### src/rtl/prbs7_pkg.sv
// PRBS7 link-test shared definitions: FSM state encoding, PRBS7 taps and
// the word-generation function shared by the checker. Optional feature
// macro used by the files importing this package: PRBS7_BITERR_EN.
package prbs7_pkg;

    typedef enum logic [1:0] {
        ST_IDLE   = 2'd0,
        ST_SEED   = 2'd1,
        ST_SYNC   = 2'd2,
        ST_LOCKED = 2'd3
    } prbs7_state_e;

    // Feedback taps of x^7 + x^6 + 1 as seen from the shift register
    localparam int PRBS7_TAP_LO = 0;
    localparam int PRBS7_TAP_HI = 1;

    // Widest word the generation function supports
    localparam int PRBS7_MAX_WIDTH = 64;

    typedef struct packed {
        logic [6:0]                 next;
        logic [PRBS7_MAX_WIDTH-1:0] word;
    } prbs7_word_t;

    // Runs the recurrence width times from state; bit 0 of word is the
    // first bit in time, next is the register after the last bit.
    function automatic prbs7_word_t prbs7_word(input logic [6:0] state, input int width);
        prbs7_word_t r;
        logic [6:0]  s;
        logic        b;
        s      = state;
        r.word = '0;
        for (int i = 0; i < PRBS7_MAX_WIDTH; i++) begin
            if (i < width) begin
                b         = s[PRBS7_TAP_HI] ^ s[PRBS7_TAP_LO];
                r.word[i] = b;
                s         = {b, s[6:1]};
            end else begin
                r.word[i] = 1'b0;
            end
        end
        r.next = s;
        return r;
    endfunction

endpackage

### src/rtl/prbs7_word_checker.sv
// PRBS7 word checker: holds the local checker state, produces the expected
// word, flags a mismatch against the received word and, when
// PRBS7_BITERR_EN is defined, counts the differing bits.
module prbs7_word_checker
    import prbs7_pkg::*;
#(
    parameter int WORDWIDTH = 16
) (
    input  logic                           clk,
    input  logic                           reset,
    input  logic                           load,
    input  logic                           advance,
    input  logic [WORDWIDTH-1:0]           rx_word,
    output logic                           mismatch
`ifdef PRBS7_BITERR_EN
    ,
    output logic [$clog2(WORDWIDTH+1)-1:0] bit_errs
`endif
);

    localparam int PW = $clog2(WORDWIDTH + 1);

    logic [6:0]           chk_state_r;
    prbs7_word_t          exp_s;
    logic [WORDWIDTH-1:0] exp_word_s;
    logic                 unused_s;

    assign exp_s      = prbs7_word(chk_state_r, WORDWIDTH);
    assign exp_word_s = exp_s.word[WORDWIDTH-1:0];
    assign unused_s   = ^exp_s.word;
    assign mismatch   = (rx_word != exp_word_s);

    // Checker state: resync from the received word, or free-run from the expected word
    always_ff @(posedge clk) begin
        if (reset) begin
            chk_state_r <= '0;
        end else if (load) begin
            chk_state_r <= rx_word[WORDWIDTH-1 -: 7];
        end else if (advance) begin
            chk_state_r <= exp_s.next;
        end else begin
            chk_state_r <= chk_state_r;
        end
    end

`ifdef PRBS7_BITERR_EN
    logic [WORDWIDTH-1:0] diff_s;
    logic [PW-1:0]        pop_s;

    assign diff_s = rx_word ^ exp_word_s;

    // Population count of the differing bits in this word
    always_comb begin
        pop_s = '0;
        for (int i = 0; i < WORDWIDTH; i++) begin
            pop_s = pop_s + PW'(diff_s[i]);
        end
    end

    assign bit_errs = pop_s;
`endif

endmodule

### src/rtl/prbs7_link_test_ctrl.sv
// PRBS7 link self-test controller: sequences the word generator (disable,
// seed load), self-synchronises the local checker, declares lock and counts
// errors while locked. Define PRBS7_BITERR_EN to build the bit-error counter;
// otherwise bit_err_cnt is tied to zero.
module prbs7_link_test_ctrl
    import prbs7_pkg::*;
#(
    parameter int WORDWIDTH    = 16,
    parameter int LOCK_COUNT   = 8,
    parameter int UNLOCK_COUNT = 4,
    parameter int CNT_WIDTH    = 16
) (
    input  logic                 clk,
    input  logic                 reset,
    input  logic                 start,
    input  logic                 stop,
    input  logic                 clr_cnt,
    input  logic [6:0]           seed,
    output logic                 gen_dis,
    output logic                 gen_load_n,
    output logic [6:0]           gen_seed,
    input  logic [WORDWIDTH-1:0] rx_word,
    input  logic                 rx_valid,
    output logic                 locked,
    output logic                 lock_lost,
    output logic [CNT_WIDTH-1:0] word_err_cnt,
    output logic [CNT_WIDTH-1:0] bit_err_cnt
);

    localparam int MW = $clog2(LOCK_COUNT + 1);
    localparam int EW = $clog2(UNLOCK_COUNT + 1);
    localparam logic [MW-1:0] LOCK_LAST   = MW'(LOCK_COUNT - 1);
    localparam logic [EW-1:0] UNLOCK_LAST = EW'(UNLOCK_COUNT - 1);

    prbs7_state_e   state_r, next_s;
    logic           first_r;
    logic [MW-1:0]  match_cnt_r;
    logic [EW-1:0]  err_run_r;
    logic           gen_dis_r, gen_load_n_r, locked_r, lock_lost_r;
    logic [6:0]     gen_seed_r;
    logic [CNT_WIDTH-1:0] word_err_r;
    logic           mismatch_s, chk_load_s, chk_adv_s, err_inc_s;

    assign chk_load_s = (state_r == ST_SYNC) && rx_valid;
    assign chk_adv_s  = (state_r == ST_LOCKED) && rx_valid;
    assign err_inc_s  = chk_adv_s && mismatch_s;

`ifdef PRBS7_BITERR_EN
    localparam int PW = $clog2(WORDWIDTH + 1);
    localparam int SW = CNT_WIDTH + PW;
    logic [PW-1:0]        bit_errs_s;
    logic [SW-1:0]        bit_sum_s;
    logic [CNT_WIDTH-1:0] bit_err_r;

    prbs7_word_checker #(.WORDWIDTH(WORDWIDTH)) u_checker (
        .clk      (clk),
        .reset    (reset),
        .load     (chk_load_s),
        .advance  (chk_adv_s),
        .rx_word  (rx_word),
        .mismatch (mismatch_s),
        .bit_errs (bit_errs_s)
    );

    assign bit_sum_s = SW'(bit_err_r) + SW'(bit_errs_s);

    // Bit-error counter: clear wins, saturates at all-ones
    always_ff @(posedge clk) begin
        if (reset || clr_cnt) begin
            bit_err_r <= '0;
        end else if (err_inc_s) begin
            if (bit_sum_s > SW'({CNT_WIDTH{1'b1}})) begin
                bit_err_r <= '1;
            end else begin
                bit_err_r <= bit_sum_s[CNT_WIDTH-1:0];
            end
        end else begin
            bit_err_r <= bit_err_r;
        end
    end

    assign bit_err_cnt = bit_err_r;
`else
    prbs7_word_checker #(.WORDWIDTH(WORDWIDTH)) u_checker (
        .clk      (clk),
        .reset    (reset),
        .load     (chk_load_s),
        .advance  (chk_adv_s),
        .rx_word  (rx_word),
        .mismatch (mismatch_s)
    );

    assign bit_err_cnt = '0;
`endif

    // Next-state logic; stop overrides every other transition
    always_comb begin
        next_s = state_r;
        case (state_r)
            ST_IDLE: begin
                if (start) next_s = ST_SEED;
                else       next_s = ST_IDLE;
            end
            ST_SEED: begin
                next_s = ST_SYNC;
            end
            ST_SYNC: begin
                if (rx_valid && !first_r && !mismatch_s && (match_cnt_r == LOCK_LAST)) next_s = ST_LOCKED;
                else next_s = ST_SYNC;
            end
            ST_LOCKED: begin
                if (rx_valid && mismatch_s && (err_run_r == UNLOCK_LAST)) next_s = ST_SYNC;
                else next_s = ST_LOCKED;
            end
            default: begin
                next_s = ST_IDLE;
            end
        endcase
        if (stop) begin
            next_s = ST_IDLE;
        end else begin
            next_s = next_s;
        end
    end

    // State register and registered generator/lock outputs decoded from the next state
    always_ff @(posedge clk) begin
        if (reset) begin
            state_r      <= ST_IDLE;
            gen_dis_r    <= 1'b1;
            gen_load_n_r <= 1'b1;
            locked_r     <= 1'b0;
            gen_seed_r   <= 7'd0;
        end else begin
            state_r      <= next_s;
            gen_dis_r    <= (next_s == ST_IDLE);
            gen_load_n_r <= (next_s != ST_SEED);
            locked_r     <= (next_s == ST_LOCKED);
            gen_seed_r   <= ((state_r == ST_IDLE) && start && !stop) ? seed : gen_seed_r;
        end
    end

    // Sync bookkeeping: load-only flag for the first word and consecutive-match count
    always_ff @(posedge clk) begin
        if (reset) begin
            first_r     <= 1'b0;
            match_cnt_r <= '0;
        end else begin
            if ((next_s == ST_SYNC) && (state_r != ST_SYNC)) first_r <= 1'b1;
            else if (chk_load_s)                             first_r <= 1'b0;
            else                                             first_r <= first_r;

            if (state_r != ST_SYNC)         match_cnt_r <= '0;
            else if (chk_load_s && !first_r) match_cnt_r <= mismatch_s ? '0 : match_cnt_r + 1'b1;
            else                            match_cnt_r <= match_cnt_r;
        end
    end

    // Consecutive-error run length while locked
    always_ff @(posedge clk) begin
        if (reset || (state_r != ST_LOCKED)) begin
            err_run_r <= '0;
        end else if (chk_adv_s) begin
            if (mismatch_s && (err_run_r != UNLOCK_LAST)) err_run_r <= err_run_r + 1'b1;
            else                                         err_run_r <= '0;
        end else begin
            err_run_r <= err_run_r;
        end
    end

    // Word-error counter and sticky lock-lost flag; clear wins over updates
    always_ff @(posedge clk) begin
        if (reset || clr_cnt) begin
            word_err_r  <= '0;
            lock_lost_r <= 1'b0;
        end else begin
            if (err_inc_s && (word_err_r != {CNT_WIDTH{1'b1}})) word_err_r <= word_err_r + 1'b1;
            else                                                 word_err_r <= word_err_r;

            if ((state_r == ST_LOCKED) && (next_s == ST_SYNC)) lock_lost_r <= 1'b1;
            else                                                lock_lost_r <= lock_lost_r;
        end
    end

    assign gen_dis      = gen_dis_r;
    assign gen_load_n   = gen_load_n_r;
    assign gen_seed     = gen_seed_r;
    assign locked       = locked_r;
    assign lock_lost    = lock_lost_r;
    assign word_err_cnt = word_err_r;

endmodule
### config.mk
export PLATFORM = ihp-sg13g2
export DESIGN_NAME = prbs7_link_test_ctrl
export DESIGN_NICKNAME = d
export VERILOG_FILES = /design/src/rtl/prbs7_pkg.sv /design/src/rtl/prbs7_word_checker.sv /design/src/rtl/prbs7_link_test_ctrl.sv
export SDC_FILE = /design/constraint.sdc
export NUM_CORES = 1
export LEC_CHECK = 0
export BUFFER_PORTS_ARGS = -buffer_cell sg13g2_buf_2
export CAP_MARGIN = 25
export CORE_MARGIN = 18
export CORE_UTILIZATION = 37
export DETAILED_ROUTE_END_ITERATION = 6
export GPL_ROUTABILITY_DRIVEN = 0
export GPL_TIMING_DRIVEN = 0
export MAX_ROUTING_LAYER = Metal4
export SLEW_MARGIN = 10
export SYNTH_ARGS = -nofsm -noshare
export SYNTH_HDL_FRONTEND = slang
export SYNTH_SLANG_ARGS = --single-unit
### constraint.sdc
create_clock -name clk -period 2 [get_ports clk]
set_input_delay 0.4 -clock clk [delete_from_list [all_inputs] [get_ports clk]]
set_output_delay 0.4 -clock clk [all_outputs]
set_load 0.01 [all_outputs]
==> Word level (Yosys, flattened, before mapping) <==
Index checks and enable logic that the tools add are counted.
{ "classes": {"n_bitwise": 16, "add_sub_neg": 3, "n_mux": 11, "n_eq_ne": 13, "reduce_logical": 25} }
{ "op_table": {"columns": ["cell", "count"], "rows": [
  ["adder 16 x 1 -> 16 bit, second input constant", 1],
  ["inequality test 16 bit", 1],
  ["inequality test 16 bit, second input constant", 1],
  ["bitwise XOR 1 bit", 16],
  ["logical AND 1 bit", 15],
  ["2-to-1 mux 7 bit", 2],
  ["== test 2 bit, second input constant", 4],
  ["one-hot mux 2 bit (4 select lines)", 1],
  ["2-to-1 mux 1 bit", 5],
  ["adder 4 x 1 -> 4 bit, second input constant", 1],
  ["== test 4 x 3 -> 1 bit, second input constant", 1],
  ["logical NOT 2 bit", 2],
  ["2-to-1 mux 4 bit", 1],
  ["inequality test 2 bit, second input constant", 2],
  ["nonzero test 2 bit", 2],
  ["adder 3 x 1 -> 3 bit, second input constant", 1],
  ["== test 3 x 2 -> 1 bit, second input constant", 1],
  ["logical NOT 1 bit", 3],
  ["2-to-1 mux 3 bit", 1],
  ["inequality test 3 x 2 -> 1 bit, second input constant", 1],
  ["== test 2 x 1 -> 1 bit, second input constant", 1],
  ["logical OR 1 bit", 2],
  ["2-to-1 mux 2 bit", 1],
  ["inequality test 2 x 1 -> 1 bit, second input constant", 1],
  ["OR reduction 2 bit", 1]
]} }
{ "totals": {"output_inout_bits": 43, "ff_bits": 44} }

==> Logic depth before layout (Yosys ltp) <==
{ "depth": {"depth_word": 13, "depth_mapped": 9, "mapped_depth_nobuf": 7} }

==> By module <==
Synthesis repeated with hierarchy kept, for this count alone.
{ "hier_totals": {"cells_unflattened": 316, "area_unflattened_um2": 4782.7} }
{ "modules_own_cells": {"columns": ["module", "instances", "seq_area_each_um2", "cells_each", "area_each_um2"], "rows": [
  ["prbs7_link_test_ctrl", 1, 1812.6, 224, 3512.6],
  ["prbs7_word_checker", 1, 342.9, 92, 1270.1]
]} }

==> Worst setup path before layout <==
Ideal clock, no wire load.
{ "synth_path": {"path_type": "input port to flip-flop", "start": "in rx_word[10]", "end": "reg match_cnt_r[0]", "setup_slack_ps": 426, "n_path_buf": 1, "setup_time_ps": 128, "required_ps": 1872, "t_arrival_ps": 1446, "stages": 8, "cell_sequence": "xor2_1 -> or4_1 -> a221oi_1 -> nand4_1 -> nor3_2 -> buf_2 -> nand4_1 -> a21oi_1"} }
{ "synth_between": {"elab_chain_cells": 2} }
{ "synth_rtl": {"columns": ["item", "line", "text"], "rows": [
  ["start, declared", "prbs7_link_test_ctrl.sv:22", "input logic [WORDWIDTH-1:0] rx_word,"],
  ["inequality test 16 bit", "prbs7_word_checker.sv:31", "assign mismatch = (rx_word != exp_word_s);"],
  ["2-to-1 mux 4 bit", "prbs7_link_test_ctrl.sv:154", "else if (chk_load_s && !first_r) match_cnt_r <= mismatch_s ? '0 : match_cnt_r + 1'b1;"],
  ["end signal, assigned", "prbs7_link_test_ctrl.sv:154", null],
  ["end signal, assigned", "prbs7_link_test_ctrl.sv:155", "else match_cnt_r <= match_cnt_r;"],
  ["end, declared", "prbs7_link_test_ctrl.sv:37", "logic [MW-1:0] match_cnt_r;"]
]} }
No other way between the ends.
A chain may end at the register's enable or synchronous reset.

==> Final worst setup path <==
{ "layout_path": {"start": "reg u_checker.chk_state_r[3]", "end": "reg word_err_r[12], in the netlist word_err_cnt[12]"} }
{ "layout_between": {"elab_chain_cells": 6} }
{ "layout_rtl": {"columns": ["item", "line", "text"], "rows": [
  ["start, declared", "prbs7_word_checker.sv:23", "logic [6:0] chk_state_r;"],
  ["start signal, assigned", "prbs7_word_checker.sv:38", "chk_state_r <= rx_word[WORDWIDTH-1 -: 7];"],
  ["start signal, assigned", "prbs7_word_checker.sv:40", "chk_state_r <= exp_s.next;"],
  ["start signal, assigned", "prbs7_word_checker.sv:42", "chk_state_r <= chk_state_r;"],
  ["bitwise XOR 1 bit (3 in series)", "prbs7_pkg.sv:35", "b = s[PRBS7_TAP_HI] ^ s[PRBS7_TAP_LO];"],
  ["inequality test 16 bit *", "prbs7_word_checker.sv:31", null],
  ["logical AND 1 bit *", "prbs7_link_test_ctrl.sv:46", "assign err_inc_s = chk_adv_s && mismatch_s;"],
  ["logical AND 1 bit *", "prbs7_link_test_ctrl.sv:177", "if (err_inc_s && (word_err_r != {CNT_WIDTH{1'b1}})) word_err_r <= word_err_r + 1'b1;"],
  ["end signal, assigned", "prbs7_link_test_ctrl.sv:177", null],
  ["end signal, assigned", "prbs7_link_test_ctrl.sv:178", "else word_err_r <= word_err_r;"],
  ["end, declared", "prbs7_link_test_ctrl.sv:41", "logic [CNT_WIDTH-1:0] word_err_r;"]
]} }
Every way passes the cells marked *; elsewhere a longest branch is shown, timed or not.

==> flow_summary.yaml <==
worst_hold_path:
  worst_hold_path.endpoint: "err_run_r[2]"
  holdPathStages: 2
  hp-start: "err_run_r[2]"
  min_path_type: "flop to flop"
global_routing:
  antenna_found_initial: 0
  grt_pass1_vias: 2651
  grt_max_degree: 9
  grt_pass1_wl_um: 16800
  grtUsageTotal: 0.0873
  use_metal2: 0.154
  busiest_layer: "Metal2"
  overflow: 0
  metal4_usage: 0
  use_metal3: 0.103
clocking:
  htreeDepth: 3
  root_buffer: "buf_4"
  tritoncts: "built"
  path_clk_slew_ns: 0.05
  clockBufferDepth: 2
  clock_latency_ns: 0.23
  clock_sinks: 44
  numCtsBuffers: 9
finish:
  fin_nets: 507
  fin_util: 0.476
  area_growth_pct: 24.3
  layout-drive-gt1-share: 0.167
  finalNonFillerCells: 480
  final_area_sq_um: 6270
  antenna_cells: 0
sta:
  hold_viol_final: 0
  worst_pin_slew_ns: 0.304
  period_minus_slack_ns: 1.86
  slew_headroom: 0.879
  drv_fanout: 0
  max_freq_mhz: 536
  slew_violations: 0
  hold_slack_ns: 0.280
  fin_skew_ns: 0.00770
  finalSetupViolations: 0
  timing.final.crit_share: 0.932
  rsz0062_at_grt: "no"
  layout_setup_ws_ns: 0.136
  finalSetupTns_ns: 0
place:
  dp_slack_ns: -0.0993
  io_buffers: 55
  placed_cells: 465
  dpl.hpwl_um: 8560
  dpl_cell_area_sq_um: 6070
drt:
  drtIter0Drc: 168
  finalWirelength_um: 10700
  drc: 0
  viasPerCell: 5.30
  via_count: 2542
  first_pass_iters: 4
  final_antenna_net_count: 0
  wl_per_cell_um: 22.2
floorplanning:
  die_h_um: 153
  num_io_pins: 72
  rows: 30
  die-area_sq_um: 23300
  coreArea_sq_um: 13200
  start_util: 0.383
  n_tap_cell: 0
  fp.dieW_um: 153
yosys:
  ys_seq_area_frac: 0.428
  yosysWarningCount: 1
  synth_area_leaders: "dfrbpq_1, a21oi_1, mux2_1"
  syn_area_sq_um: 5040
  yosys.cell_types.count: 31
  netlist_instances: 337
  yosysTopAreaCellShare: 0.428
  ys_seq_elements: 44
  yosys.area.top_type: "dfrbpq_1"
  avgSynthCellArea_sq_um: 15.0
setup_path:
  path_max_fanout: 8
  path_class: "flop to flop"
  crit_top_cell: "buf_2"
  required_ns: 2.12
  crit_buf_inv: 4
  path_depth: 11
  reg2reg_slack_ns: 0.14
  r2r-start: "u_checker.chk_state_r[3]"
  crit_family: "simple AND/OR/NAND/NOR gates"
  path_cells: "buf_2 > buf_2 > xor2_1 > or4_1 > a221oi_1 > nand4_1 > nor3_2 > buf_2 > buf_2 > nor3_1 > mux2_1"
  end_kind: "flop"
  cp.arrival_ns: 1.98
  cp-start-kind: "flop"
  max_stage_delay_ns: 0.22
  cp_slowest_cell: "or4_1"
  regToRegEndpoint: "word_err_cnt[12]"
  r2r_cells: 11
outcome:
  outcome: "completed"
power_and_ir_drop:
  powerDensity_nw_per_um2: 272
  finalPower_mw: 1.70
  power_leakage_nw: 450
  ir_worst_vdd_mv: 2.80
flow_run:
  drv_cap: 0
## where the power goes
part           internal [mW]  switching (mW)
combinational         0.0596          0.0691
sequential              1.20         0.00358
clock                  0.171           0.202
total                   1.43           0.275
## tightest hold or removal path: cells and delay by family, from the launching register on
family / cells / cell delay [ns]
DFF: 1 / 0.18
and+or+nand+nor: 1 / 0.04
AOI/OAI and AO/OA: 1 / 0.03
## metal layers
metal | vias up | wire length (um)
Metal2 | 1100 | 5680
Metal3 | 38 | 4820
Metal5 | - | 0
Metal4 | 0 | 172
Metal1 | 1404 | -
## worst max path at each step
stage | start | endpoint | slack, ns
3_5_place_dp | rx_word[10] | match_cnt_r[0] | -0.1
5_1_grt | u_checker.chk_state_r[3] | match_cnt_r[3] | 0.001
2_1_floorplan | rx_word[10] | match_cnt_r[0] | 0.43
6_report | u_checker.chk_state_r[3] | word_err_cnt[12] | 0.14
4_1_cts | u_checker.chk_state_r[0] | first_r | 0.02
3_3_place_gp | rx_word[10] | first_r | 0.1
## kinds of logic (layout without fill, tap and decap cells)
group / Yosys count / after routing / synth area share
AND/OR/NAND/NOR: 143 / 143 / 0.265
AO/OA/AOI/OAI: 65 / 65 / 0.123
buffers and inverters: 47 / 132 / 0.0691
flip-flops: 44 / 44 / 0.428
XOR/XNOR: 23 / 23 / 0.0662
multiplexers: 13 / 13 / 0.0468
other: 2 / 60 / 0.00288
## state kept, by name (all words and copies together) (netlist names)
name / flops
locked: 1
gen_dis: 1
state_r: 2
err_run_r: 3
word_err_cnt: 16
match_cnt_r: 4
first_r: 1
gen_seed: 7
lock_lost: 1
u_checker.chk_state_r: 7
gen_load_n: 1
## final cells by class
cell class / count / area, sq um
fill: 824 / 6910
multi-input combinational: 244 / 2520
sequential: 44 / 2160
timing repair buffer: 73 / 660
tie: 60 / 435
buffer: 35 / 281
clock buffer: 9 / 131
inverter: 11 / 59.9
clock inverter: 4 / 21.8
## cell usage after synthesis
cell,number
nand4_1,15
inv_1,11
tielo,1
buf_8,1
o21ai_1,22
nor4_1,2
a21o_1,5
nor2b_1,7
xor2_1,7
and4_1,2
nor3_1,9
nand3_1,10
nand2_1,28
nand3b_1,3
nor3_2,1
or2_1,3
a221oi_1,1
a21oi_1,34
mux2_1,13
and3_1,2
buf_1,29
and2_1,19
tiehi,1
a22oi_1,3
nand2b_1,5
buf_2,6
dfrbpq_1,44
or3_1,12
nor2_1,22
or4_1,3
xnor2_1,16
## cells in the final DEF, fill, tap and decap left out
cell type  synthesis  routed
buf_2              6      66
dfrbpq_1          44      44
tiehi              1      44
buf_1             29      38
a21oi_1           34      34
nand2_1           28      28
nor2_1            22      22
o21ai_1           22      22
and2_1            19      19
xnor2_1           16      16
tielo              1      16
inv_1             11      15
nand4_1           15      15
mux2_1            13      13
or3_1             12      12
buf_4              0      12
nand3_1           10      10
nor3_1             9       9
nor2b_1            7       7
xor2_1             7       7
nand2b_1           5       5
a21o_1             5       5
or2_1              3       3
a22oi_1            3       3
or4_1              3       3
nand3b_1           3       3
nor4_1             2       2
and3_1             2       2
and4_1             2       2
buf_8              1       1
a221oi_1           1       1
nor3_2             1       1
## repair_timing
action / in CTS / in global routing
cloned: 0 / 0
pin swaps: 2 / 5
setup buffers: 1 / 2
hold buffers: 0 / 0
endpoints found under the setup margin: 16 / 26
gates resized for setup: 4 / 7
Power figures use the tool's default switching activity.
